## src/rtl/io_pkg.sv

```systemverilog
// Shared constants for the conditioned switch/key input word read by the LSU.
package io_pkg;

  localparam int unsigned IO_WORD_W  = 32;
  localparam int unsigned SW_LSB     = 0;
  localparam int unsigned KEY_LSB    = 20;
  localparam int unsigned STICKY_LSB = 24;

  localparam logic [IO_WORD_W-1:0] IO_SW_ADDR = 32'h1001_0000;

endpackage

```

## src/rtl/debounce_bit.sv

```systemverilog
// One raw input bit: 2-flop synchronizer, saturating stability counter and
// the accepted (stable) level.
module debounce_bit #(
  parameter int unsigned DEBOUNCE_CYCLES = 50000,
  parameter logic        RESET_VAL       = 1'b0
) (
  input  logic i_clk,
  input  logic i_reset,
  input  logic i_raw,
  output logic o_stable
);

  localparam int unsigned     CNT_W   = $clog2(DEBOUNCE_CYCLES);
  localparam logic [CNT_W-1:0] CNT_MAX = CNT_W'(DEBOUNCE_CYCLES - 1);

  logic             r_sync1;
  logic             r_sync2;
  logic             r_stable;
  logic [CNT_W-1:0] r_cnt;

  always_ff @(posedge i_clk or negedge i_reset) begin
    if (!i_reset) begin
      r_sync1 <= RESET_VAL;
      r_sync2 <= RESET_VAL;
    end else begin
      r_sync1 <= i_raw;
      r_sync2 <= r_sync1;
    end
  end

  // Accept a new level only after DEBOUNCE_CYCLES consecutive differing samples.
  always_ff @(posedge i_clk or negedge i_reset) begin
    if (!i_reset) begin
      r_cnt    <= '0;
      r_stable <= RESET_VAL;
    end else if (r_sync2 == r_stable) begin
      r_cnt <= '0;
    end else if (r_cnt == CNT_MAX) begin
      r_stable <= r_sync2;
      r_cnt    <= '0;
    end else begin
      r_cnt <= r_cnt + CNT_W'(1);
    end
  end

  assign o_stable = r_stable;

endmodule

```

## src/rtl/io_input_cond.sv

```systemverilog
// Switch/button conditioning: debounce every raw bit, detect key presses,
// keep sticky press flags and pack everything into the LSU input word.
module io_input_cond
  import io_pkg::*;
#(
  parameter int unsigned DEBOUNCE_CYCLES = 50000,
  parameter int unsigned SW_WIDTH        = 18,
  parameter int unsigned KEY_WIDTH       = 4
) (
  input  logic                 i_clk,
  input  logic                 i_reset,
  input  logic [SW_WIDTH-1:0]  i_sw_raw,
  input  logic [KEY_WIDTH-1:0] i_key_raw_n,
  input  logic                 i_clr,
  input  logic [KEY_WIDTH-1:0] i_clr_mask,
  output logic [31:0]          o_io_sw,
  output logic [KEY_WIDTH-1:0] o_key_evt
);

  localparam int unsigned NB = SW_WIDTH + KEY_WIDTH;

  logic [NB-1:0]        w_raw;
  logic [NB-1:0]        w_stable;
  logic [KEY_WIDTH-1:0] w_key_pressed;
  logic [KEY_WIDTH-1:0] w_clr_bits;
  logic [31:0]          w_io_sw;

  logic [SW_WIDTH-1:0]  r_sw_lvl;
  logic [KEY_WIDTH-1:0] r_key_lvl;
  logic [KEY_WIDTH-1:0] r_key_evt;
  logic [KEY_WIDTH-1:0] r_sticky;

  assign w_raw = {i_key_raw_n, i_sw_raw};

  // Keys reset to their released raw level (1), switches to 0.
  for (genvar g = 0; g < NB; g++) begin : g_db
    debounce_bit #(
      .DEBOUNCE_CYCLES (DEBOUNCE_CYCLES),
      .RESET_VAL       ((g >= SW_WIDTH) ? 1'b1 : 1'b0)
    ) u_db (
      .i_clk    (i_clk),
      .i_reset  (i_reset),
      .i_raw    (w_raw[g]),
      .o_stable (w_stable[g])
    );
  end

  assign w_key_pressed = ~w_stable[NB-1:SW_WIDTH];
  assign w_clr_bits    = i_clr ? i_clr_mask : '0;

  // A press event in the same cycle as a clear keeps the flag set.
  always_ff @(posedge i_clk or negedge i_reset) begin
    if (!i_reset) begin
      r_sw_lvl  <= '0;
      r_key_lvl <= '0;
      r_key_evt <= '0;
      r_sticky  <= '0;
    end else begin
      r_sw_lvl  <= w_stable[SW_WIDTH-1:0];
      r_key_lvl <= w_key_pressed;
      r_key_evt <= w_key_pressed & ~r_key_lvl;
      r_sticky  <= (r_sticky & ~w_clr_bits) | r_key_evt;
    end
  end

  always_comb begin
    w_io_sw = '0;
    w_io_sw[SW_LSB +: SW_WIDTH]      = r_sw_lvl;
    w_io_sw[KEY_LSB +: KEY_WIDTH]    = r_key_lvl;
    w_io_sw[STICKY_LSB +: KEY_WIDTH] = r_sticky;
  end

  assign o_io_sw   = w_io_sw;
  assign o_key_evt = r_key_evt;

endmodule

```

## config.mk

```make
export PLATFORM = asap7
export DESIGN_NAME = io_input_cond
export DESIGN_NICKNAME = d
export VERILOG_FILES = /design/src/rtl/io_pkg.sv /design/src/rtl/debounce_bit.sv /design/src/rtl/io_input_cond.sv
export SDC_FILE = /design/constraint.sdc
export NUM_CORES = 1
export LEC_CHECK = 0
export BUFFER_PORTS_ARGS = -buffer_cell BUFx2_ASAP7_75t_R
export CELL_PAD_IN_SITES_DETAIL_PLACEMENT = 1
export CELL_PAD_IN_SITES_GLOBAL_PLACEMENT = 1
export CORE_MARGIN = 1
export CORE_UTILIZATION = 35
export CORNER = BC
export CTS_CLUSTER_SIZE = 14
export DETAILED_ROUTE_END_ITERATION = 10
export HOLD_SLACK_MARGIN = 3.0
export PLACE_DENSITY = 0.64
export RECOVER_POWER = 50
export SLEW_MARGIN = 10
export SYNTH_ARGS = -nofsm -noshare
export SYNTH_HDL_FRONTEND = slang
export SYNTH_SLANG_ARGS = --single-unit
```

## constraint.sdc

```tcl
# times in ps, capacitances in fF
create_clock -name i_clk -period 230 [get_ports i_clk]
set_input_delay 34.5 -clock i_clk [delete_from_list [all_inputs] [get_ports i_clk]]
set_output_delay 34.5 -clock i_clk [all_outputs]
set_load 0.5 [all_outputs]
```

==> results.yml, run 1 <==
worst_setup_path:
  arrival_ps: 274
  cp_max_fo: 11
  worst_setup_path_start_kind: "flip-flop"
  required_ps: 291
  end_kind: "flip-flop"
  criticalPathCategory: "reg2reg"
floorplanning:
  dieHeight_um: 31.60
  die-area_um2: 998.2
  core_um2: 869.3
  fp-row-count: 109
  io_pins: 65
  initial_utilization_pct: 35.26
  dieWidth_um: 31.60
layout:
  drive_gt1_share_pct: 22.12
  layout.nets: 2558
  syn_to_final_growth_pct: 16.23
  insertedDiodeCount: 0
  fin_area_um2: 356.3
  nFillCells: 5002
  fin_cells: 2800
  final_cell_mix: "DFFASRHQNx1, TIEHIx1, AND3x1"
clock_tree:
  cts_setup_buffers: 0
  clk_transition_reported_paths_ps: 11
  clkSinkCount: 448
  hold_buffers: 108
  cts_tree: "done"
  numCtsBuffers: 37
  clk_path_buf_depth: 3
  h-tree-depth: 2
  ctsResizeCount: 0
  clock_latency_ps: 68
  cts_root_buf: "BUFx8"
power_and_ir_drop:
  power_frac_comb_pct: 8.1
  power_frac_clock_pct: 52.1
  power_density_nw_per_um2: 12970
  p_int_mw: 3.294
  switchingPower_mw: 1.327
  p_sw_share_pct: 28.72
  seq_power_share_pct: 39.8
  ir_drop_mv: 5.721
  leakagePower_nw: 154.3
  p_total_mw: 4.621
timing:
  setup_slack_ps: 16.52
  hold_violations: 0
  period_minus_slack_ps: 213.5
  slew_headroom_pct: 16.81
  slew_violations: 0
  skew_ps: 5.996
  rsz0062_at_grt: "no"
  fin_tns_setup_ps: 0
  setup_viol: 0
  fmax_mhz: 4684
  tightest_slew_ps: 266.2
  final.period_utilization_pct: 92.82
synthesis:
  postSynthAreaPerCell_um2: 0.1619
  yosys-top-cells-area: "DFFASRHQNx1, AND3x1, NAND2x1"
  synth_top_area_share_pct: 55.40
  syn_inst: 1893
  yosysTopAreaCell: "DFFASRHQNx1"
  ys_types: 26
  ys_warn_count: 1
  ys_seq_area_share_pct: 55.40
  synthesis.area_um2: 306.6
  ys_ff_latch: 448
status:
  status: "complete, no violations"
run:
  cap_viol_max_count: 0
global_route:
  grt_pass1_wl_um: 8999
  grtUsageTotal_pct: 6.474
  grt_max_degree: 71
  gr-total-overflow: 0
  grt_pass1_vias: 18880
placed_design:
  place_area_um2: 338.3
  dp_cells: 2655
  portBuffers: 58
  place_congestion: 0.5458
  hpwlAfterDp_um: 3669
  pre_cts_ws_ps: 22.68
route:
  wl_um: 5404
  drt-m2-wl_um: 2206
  first_pass_iters: 4
  vias_per_cell: 6.975
  drcViolationCount: 0
  vias: 19530
  avgRoutedWirePerCell_um: 1.930
  route.m4.wl_um: 290
  m3_wirelength_um: 2802
  dr.first_iter.drc_count: 399
  final_antenna_net_count: 0
worst_hold_path:
  min_path_type: "in2reg"
[synthesized netlist by cell type]
| master | number |
|---|---|
| OAI21x1 | 123 |
| OR5x1 | 65 |
| OA31x2 | 3 |
| AOI21x1 | 36 |
| OA211x2 | 24 |
| OA21x2 | 47 |
| OR2x2 | 58 |
| NOR3x1 | 7 |
| NAND2x1 | 190 |
| AND2x2 | 89 |
| OR3x1 | 138 |
| XNOR2x2 | 20 |
| BUFx3 | 3 |
| TIELOx1 | 1 |
| BUFx2 | 66 |
| OR4x1 | 124 |
| OR3x4 | 1 |
| INVx1 | 130 |
| AO21x1 | 8 |
| BUFx6f | 2 |
| TIEHIx1 | 1 |
| NAND3x1 | 2 |
| DFFASRHQNx1 | 448 |
| XOR2x2 | 64 |
| NOR2x1 | 19 |
| AND3x1 | 224 |
[per-layer routing]
metal / GRT usage (%) / share of wire, %
M7: 0 / 0
M2: 15.19 / 41
M5: 1.092 / 1.9
M4: 1.475 / 5.4
M6: 0 / 0
M3: 13.76 / 52
[final timing paths]
| kind | from | endpoint | slack [ps] | cells past startpoint |
|---|---|---|---|---|
| setup / recovery | g_db[19].u_db.r_cnt[1]$_DFF_PN0_ | g_db[19].u_db.r_cnt[14]$_DFF_PN0_ | 17 | 4 |
| hold / removal | i_sw_raw[3] | g_db[3].u_db.r_sync1$_DFF_PN0_ | 11 | 5 |
| setup reg to reg | g_db[19].u_db.r_cnt[1]$_DFF_PN0_ | g_db[19].u_db.r_cnt[14]$_DFF_PN0_ | 17 | 4 |
| hold reg to reg | g_db[11].u_db.r_sync1$_DFF_PN0_ | g_db[11].u_db.r_sync2$_DFF_PN0_ | 29 | 1 |
| max in group asynchronous | i_reset | g_db[19].u_db.r_sync2$_DFF_PN1_ | 82 | 4 |
| min in group asynchronous | i_reset | g_db[3].u_db.r_cnt[5]$_DFF_PN0_ | 38 | 4 |
[logic make-up (layout without fill, tap and decap cells)]
group	count (synthesis)	count (layout)	synth area share, %
compound gates	241	241	8.970
other cells	2	454	0.02854
xor+xnor	84	84	4.395
flops	448	448	55.40
simple gates	917	917	27.60
buf+inv	201	383	3.605
[registers in the layout, summed over array words and instances (netlist names)]
signal              flops
g_db.u_db.o_stable     22
g_db.u_db.r_cnt       352
g_db.u_db.r_sync1      22
g_db.u_db.r_sync2      22
o_key_evt               4
r_key_lvl               4
r_sticky                4
r_sw_lvl               18
[worst max-delay path: stages, from the launching register on]
cell and delay, ps:
DFFASRHQNx1 51, OR4x1 54, OR4x1 41, OA31x2 25, OA211x2 30
[final cells by class]
class	instances	area [µm²]	area share (%)
Sequential cell	448	169.8	47.66
Multi-Input combinational cell	1242	125.6	35.25
Tie cell	454	19.86	5.573
Clock buffer	37	11.14	3.126
Timing Repair Buffer	216	16.26	4.562
Tap cell	273	7.961	2.234
Inverter	130	5.686	1.596
[power by group through the flow]
stage          sequential (mW)  combinational, mW  clock (mW)
2_1_floorplan             1.88              0.224           0
3_3_place_gp              1.87              0.338           0
3_5_place_dp              1.88              0.342           0
4_1_cts                   1.84              0.380        2.46
5_1_grt                   1.84              0.397        2.55
6_report                  1.84              0.372        2.41
[stage by stage]
stage,hold WS (ps),util (%)
6_report,10.60,40.99
5_1_grt,5.339,40.99
4_1_cts,3.258,41.10
3_5_place_dp,31.21,38.91
3_3_place_gp,31.28,38.91
2_1_floorplan,8.708,-
Power figures use the tool's default switching activity.
==> run 2: changes to the inputs <==
--- a/config.mk
+++ b/config.mk
@@ -6,6 +6,7 @@
 export NUM_CORES = 1
 export LEC_CHECK = 0
 export BUFFER_PORTS_ARGS = -buffer_cell BUFx2_ASAP7_75t_R
+export CAP_MARGIN = 20
 export CELL_PAD_IN_SITES_DETAIL_PLACEMENT = 1
 export CELL_PAD_IN_SITES_GLOBAL_PLACEMENT = 1
 export CORE_MARGIN = 1
@@ -14,9 +15,11 @@
 export CTS_CLUSTER_SIZE = 14
 export DETAILED_ROUTE_END_ITERATION = 10
 export HOLD_SLACK_MARGIN = 3.0
-export PLACE_DENSITY = 0.64
+export PLACE_DENSITY = 0.65
 export RECOVER_POWER = 50
 export SLEW_MARGIN = 10
 export SYNTH_ARGS = -nofsm -noshare
 export SYNTH_HDL_FRONTEND = slang
+export SYNTH_HIERARCHICAL = 1
+export SYNTH_MINIMUM_KEEP_SIZE = 0
 export SYNTH_SLANG_ARGS = --single-unit
==> run 2 against run 1 <==
  * Register-to-register slack better by 6 ps
  * Clock power up 5%
  * Synthesized cell count increased by 10%
  * Routed wire length is 6.6% higher
  * Utilization decreased by 0.70 points
  * Synthesized area rose by 5.8%
  * Worst setup slack better by 6.5 ps
  * Die area rose by 5.4%
  * Critical endpoint is now g_db[13].u_db/r_cnt[10]$_DFF_PN0_
==> results.yml, run 2 <==
floorplanning:
  initial_utilization_pct: 35.28
  dieHeight_um: 32.44
  dieWidth_um: 32.44
  fp-row-count: 112
  io_pins: 65
  die-area_um2: 1052
  core_um2: 919.4
timing:
  rsz0062_at_grt: "no"
  hold_violations: 0
  final.period_utilization_pct: 90.00
  setup_viol: 0
  tightest_slew_ps: 256.9
  setup_slack_ps: 23.00
  slew_violations: 0
  skew_ps: 7.529
  period_minus_slack_ps: 207.0
  fin_tns_setup_ps: 0
  fmax_mhz: 4831
  slew_headroom_pct: 19.72
  fin_hold_ws_ps: 9.482
run:
  cap_viol_max_count: 0
placed_design:
  dp_cells: 2820
  place_area_um2: 350.8
  portBuffers: 58
  place_congestion: 0.5456
  pre_cts_ws_ps: 28.64
  hpwlAfterDp_um: 4001
global_route:
  gr-total-overflow: 0
  grt_max_degree: 70
  grt_pass1_wl_um: 9644
  grt_pass1_vias: 20330
  grtUsageTotal_pct: 6.619
power_and_ir_drop:
  p_total_mw: 4.771
  leakagePower_nw: 164.1
  power_density_nw_per_um2: 12880
  ir_drop_mv: 5.849
worst_setup_path:
  crit_start: "g_db[13].u_db/r_cnt[2]$_DFF_PN0_"
  cp_max_fo: 10
  required_ps: 284
  arrival_ps: 261
  end_kind: "flip-flop"
  r2r_start: "g_db[13].u_db/r_cnt[2]$_DFF_PN0_"
  criticalPathCategory: "reg2reg"
  worst_setup_path_start_kind: "flip-flop"
route:
  wl_um: 5758
  drt-m2-wl_um: 2389
  dr.first_iter.drc_count: 597
  vias_per_cell: 6.976
  top_layer: "M5"
  vias: 20750
  final_antenna_net_count: 0
  m3_wirelength_um: 2964
  route.m4.wl_um: 302
  first_pass_iters: 4
  avgRoutedWirePerCell_um: 1.936
  drcViolationCount: 0
synthesis:
  ys_warn_count: 54
  yosysTopAreaCell: "DFFASRHQNx1"
  ys_seq_area_share_pct: 52.36
  postSynthAreaPerCell_um2: 0.1555
  synthesis.area_um2: 324.3
  ys.flop_type: "DFFASRHQNx1"
  async_reset_ff_share_pct: 100.0
  synth_top_area_share_pct: 52.36
  yosys-top-cells-area: "DFFASRHQNx1, AND3x1, NAND2x1"
  ys_types: 28
  yosysMostFrequentCell: "DFFASRHQNx1"
  syn_inst: 2086
  synth_top_cells_by_count: "DFFASRHQNx1, INVx1, AND3x1, NAND2x1, OR3x1"
  ys_ff_latch: 448
clock_tree:
  numCtsBuffers: 37
  clock_latency_ps: 72
  clkSinkCount: 448
  cts_tree: "done"
  clk_path_buf_depth: 3
  cts_root_buf: "BUFx8"
  h-tree-depth: 2
  ctsResizeCount: 0
  clk_transition_reported_paths_ps: 11
layout:
  final_cell_mix: "DFFASRHQNx1, TIEHIx1, INVx1"
  regArea_um2: 169.8
  syn_to_final_growth_pct: 14.20
  fin_cells: 2974
  fin_area_um2: 370.4
  insertedDiodeCount: 0
  largest_register_ffs: 352
  final_util_pct: 40.29
  nFillCells: 5411
  layout.nets: 2721
  multi_input_area_um2: 132.9
  regMostFlops: "g_db.u_db/r_cnt"
  drive_gt1_share_pct: 22.58
worst_hold_path:
  min_path_type: "in2reg"
  min_from: "i_sw_raw[14]"
status:
  status: "complete, no violations"
==> run 2: changes by cell type in the layout (fill, tap and decap cells not counted), moves of 21 or more <==
cell     before  now
INVx1       130  229
OR4x1       124   44
AND3x2        0   44
AND5x1        0   44
NOR3x1        7   44
OAI21x1     123   88
OR3x1       138  110
NOR2x1       19   44
OR5x1        65   88
AND4x1        0   22
OR4x2         0   22
OR3x4         1   22
==> run 2: logic make-up after synthesis <==
kind of cell    count (synthesis)  share of synthesized area (%)
compound gates                224                          7.624
buf+inv                       326                          6.347
flops                         448                          52.36
xor+xnor                       66                          3.264
other cells                    24                         0.3237
simple gates                  998                          30.08
==> run 2: timing repair <==
action | CTS | global route
endpoints found under the hold margin | 318 | 2
hold buffers | 113 | 1
setup buffers | 0 | 0
==> run 2: critical path, cell delays in order (launching register included) <==
cell and delay [ps]:
DFFASRHQNx1 54, OR5x1 61, OR5x1 42, NAND2x1 10, AND3x2 21
==> run 2: area by class of cell <==
cell class	instances	share of cell area (%)
Inverter	232	2.751
Multi-Input combinational cell	1288	35.87
Timing Repair Buffer	231	4.731
Clock buffer	39	3.180
Sequential cell	448	45.85
Clock inverter	1	0.03936
Tie cell	454	5.361
Tap cell	281	2.212
==> run 2: layer usage <==
layer  global-route usage, %  up-vias
M1                         -     7923
M2                     15.73    12160
M3                     14.08      590
M4                     1.308       80
M5                     1.102        0
M6                         0        0
M7                         0        -
==> run 2: path summary, 6_finish.rpt <==
kind / to / slack [ps] / cells past startpoint
min in group asynchronous: g_db[0].u_db/r_cnt[6]$_DFF_PN0_ / 31 / 4
min: g_db[14].u_db/r_sync1$_DFF_PN0_ / 9 / 5
min reg2reg: g_db[13].u_db/r_sync2$_DFF_PN0_ / 26 / 1
max reg2reg: g_db[13].u_db/r_cnt[10]$_DFF_PN0_ / 23 / 4
max in group asynchronous: g_db[18].u_db/r_sync1$_DFF_PN1_ / 82 / 5
max: g_db[13].u_db/r_cnt[10]$_DFF_PN0_ / 23 / 4
==> run 2: where the power goes <==
| part | total, mW | switching (mW) | internal (mW) |
|---|---|---|---|
| registers | 1.83 | 0.0386 | 1.79 |
| clock network | 2.52 | 1.07 | 1.45 |
| logic | 0.430 | 0.262 | 0.167 |
| total | 4.77 | 1.37 | 3.40 |
==> run 3: changes to the inputs <==
--- a/config.mk
+++ b/config.mk
@@ -9,6 +9,7 @@
 export CAP_MARGIN = 20
 export CELL_PAD_IN_SITES_DETAIL_PLACEMENT = 1
 export CELL_PAD_IN_SITES_GLOBAL_PLACEMENT = 1
+export CORE_ASPECT_RATIO = 0.6
 export CORE_MARGIN = 1
 export CORE_UTILIZATION = 35
 export CORNER = BC
==> run 3 against run 2 <==
  * Flip-flop and latch count stayed put
  * Register-to-register slack hardly changed
  * Via count is 1.4% higher
  * Critical endpoint is now g_db[10].u_db/r_cnt[10]$_DFF_PN0_
  * Die area is 0.38% higher
  * Cell area is 0.16% lower
  * Total power is 0.11% higher
==> results.yml, run 3 (synthesized netlist as in run 2, its figures left out) <==
floorplanning:
  fp-row-count: 87
  die-area_um2: 1056
  dieWidth_um: 41.30
  initial_utilization_pct: 35.17
  dieHeight_um: 25.58
  core_um2: 922.2
  io_pins: 65
clock_tree:
  ctsResizeCount: 0
  cts_root_buf: "BUFx8"
  hold_buffers: 128
  clkSinkCount: 448
  clk_path_buf_depth: 3
  cts_tree: "done"
  clock_latency_ps: 75
  numCtsBuffers: 37
  clk_transition_reported_paths_ps: 10
  cts_setup_buffers: 0
  h-tree-depth: 2
placed_design:
  hpwlAfterDp_um: 4125
  portBuffers: 58
  place_area_um2: 349.1
  pre_cts_ws_ps: 29.50
  place_congestion: 0.5467
timing:
  setup_viol: 0
  final.period_utilization_pct: 90.30
  period_minus_slack_ps: 207.7
  fmax_mhz: 4815
  setup_slack_ps: 22.31
  slew_violations: 0
  tightest_slew_ps: 168.8
  rsz0062_at_grt: "no"
  hold_violations: 0
  skew_ps: 8.236
  slew_headroom_pct: 47.26
  fin_tns_setup_ps: 0
global_route:
  grt_max_degree: 51
  use_m4_pct: 1.282
  grt_pass1_wl_um: 9803
  gr-total-overflow: 0
  grt_pass1_vias: 20190
  use_m3_pct: 13.14
  grt.busiest_layer: "M2"
  grtUsageTotal_pct: 6.797
  grt_use_m2_pct: 17.66
layout:
  insertedDiodeCount: 0
  layout.nets: 2736
  final_util_pct: 40.10
  largest_register_ffs: 352
  regMostFlops: "g_db.u_db/r_cnt"
  fin_area_um2: 369.8
  final_cell_mix: "DFFASRHQNx1, TIEHIx1, INVx1"
  syn_to_final_growth_pct: 14.02
  drive_gt1_share_pct: 23.04
route:
  route.m4.wl_um: 305
  drcViolationCount: 0
  vias_per_cell: 7.191
  drt-m2-wl_um: 2686
  final_antenna_net_count: 0
  avgRoutedWirePerCell_um: 2.028
  first_pass_iters: 4
  m3_wirelength_um: 2810
  wl_um: 5935
  vias: 21040
  dr.first_iter.drc_count: 606
worst_setup_path:
  criticalPathCategory: "reg2reg"
  end_kind: "flip-flop"
  cp_max_fo: 10
  arrival_ps: 262
  required_ps: 284
  worst_setup_path_start_kind: "flip-flop"
status:
  status: "complete, no violations"
power_and_ir_drop:
  leakagePower_nw: 164.6
  ir_drop_mv: 5.186
  power_density_nw_per_um2: 12920
run:
  cap_viol_max_count: 0
worst_hold_path:
  min_path_type: "in2reg"
-- run 3: cell types whose count changed in the layout (fill, tap and decap cells not counted) --
cell	delta
BUFx2	+17
BUFx3	-3
BUFx16f	-2
CKINVDCx12	+2
BUFx6f	+1
INVx1	-1
INVx2	+1
-- run 3: area by class of cell --
type	instances	area, µm²
fillers	5327	552.3
clock buffers	37	11.14
well taps	218	6.357
multi-input cells	1288	132.9
flip-flops and latches	448	169.8
tie cells	454	19.86
inverters	232	10.21
clock inverters	3	0.9040
repair buffers	246	18.65
-- run 3: path summary, 6_finish.rpt --
kind	start	endpoint	slack, ps	depth (start not counted)
worst max-delay path	g_db[10].u_db/r_cnt[2]$_DFF_PN0_	g_db[10].u_db/r_cnt[10]$_DFF_PN0_	22	4
worst min-delay path	i_sw_raw[7]	g_db[7].u_db/r_sync1$_DFF_PN0_	9	5
worst max register to register	g_db[10].u_db/r_cnt[2]$_DFF_PN0_	g_db[10].u_db/r_cnt[10]$_DFF_PN0_	22	4
worst min register to register	g_db[3].u_db/r_sync1$_DFF_PN0_	g_db[3].u_db/r_sync2$_DFF_PN0_	26	1
max in group asynchronous	i_reset	g_db[4].u_db/r_cnt[6]$_DFF_PN0_	81	6
min in group asynchronous	i_reset	g_db[9].u_db/r_sync1$_DFF_PN0_	31	4
-- run 3: stage by stage --
stage,hold WS (ps),power [mW],std cells
floorplan,8.708,2.146,2516
global placement,31.18,2.251,2758
detailed placement,31.28,2.258,2758
CTS,3.033,4.834,2926
global route,3.334,4.956,2926
finish,8.809,4.777,2926
-- run 3: worst max-delay path, stage by stage, from the launching register on --
cell and delay [ps]:
DFFASRHQNx1 53, OR5x1 60, OR5x1 42, NAND2x1 10, AND3x2 21
-- run 3: where the power goes --
part | switching (mW) | internal, mW | total (mW)
combinational | 0.265 | 0.172 | 0.437
sequential | 0.0372 | 1.79 | 1.82
clock | 1.12 | 1.39 | 2.52
total | 1.43 | 3.35 | 4.78
-- run 3: per-layer routing --
layer,vias up,part of all wire (%)
M1,7953,-
M2,12330,45
M3,647,47
M4,110,5.1
M5,0,2.2
M6,0,0
M7,-,0
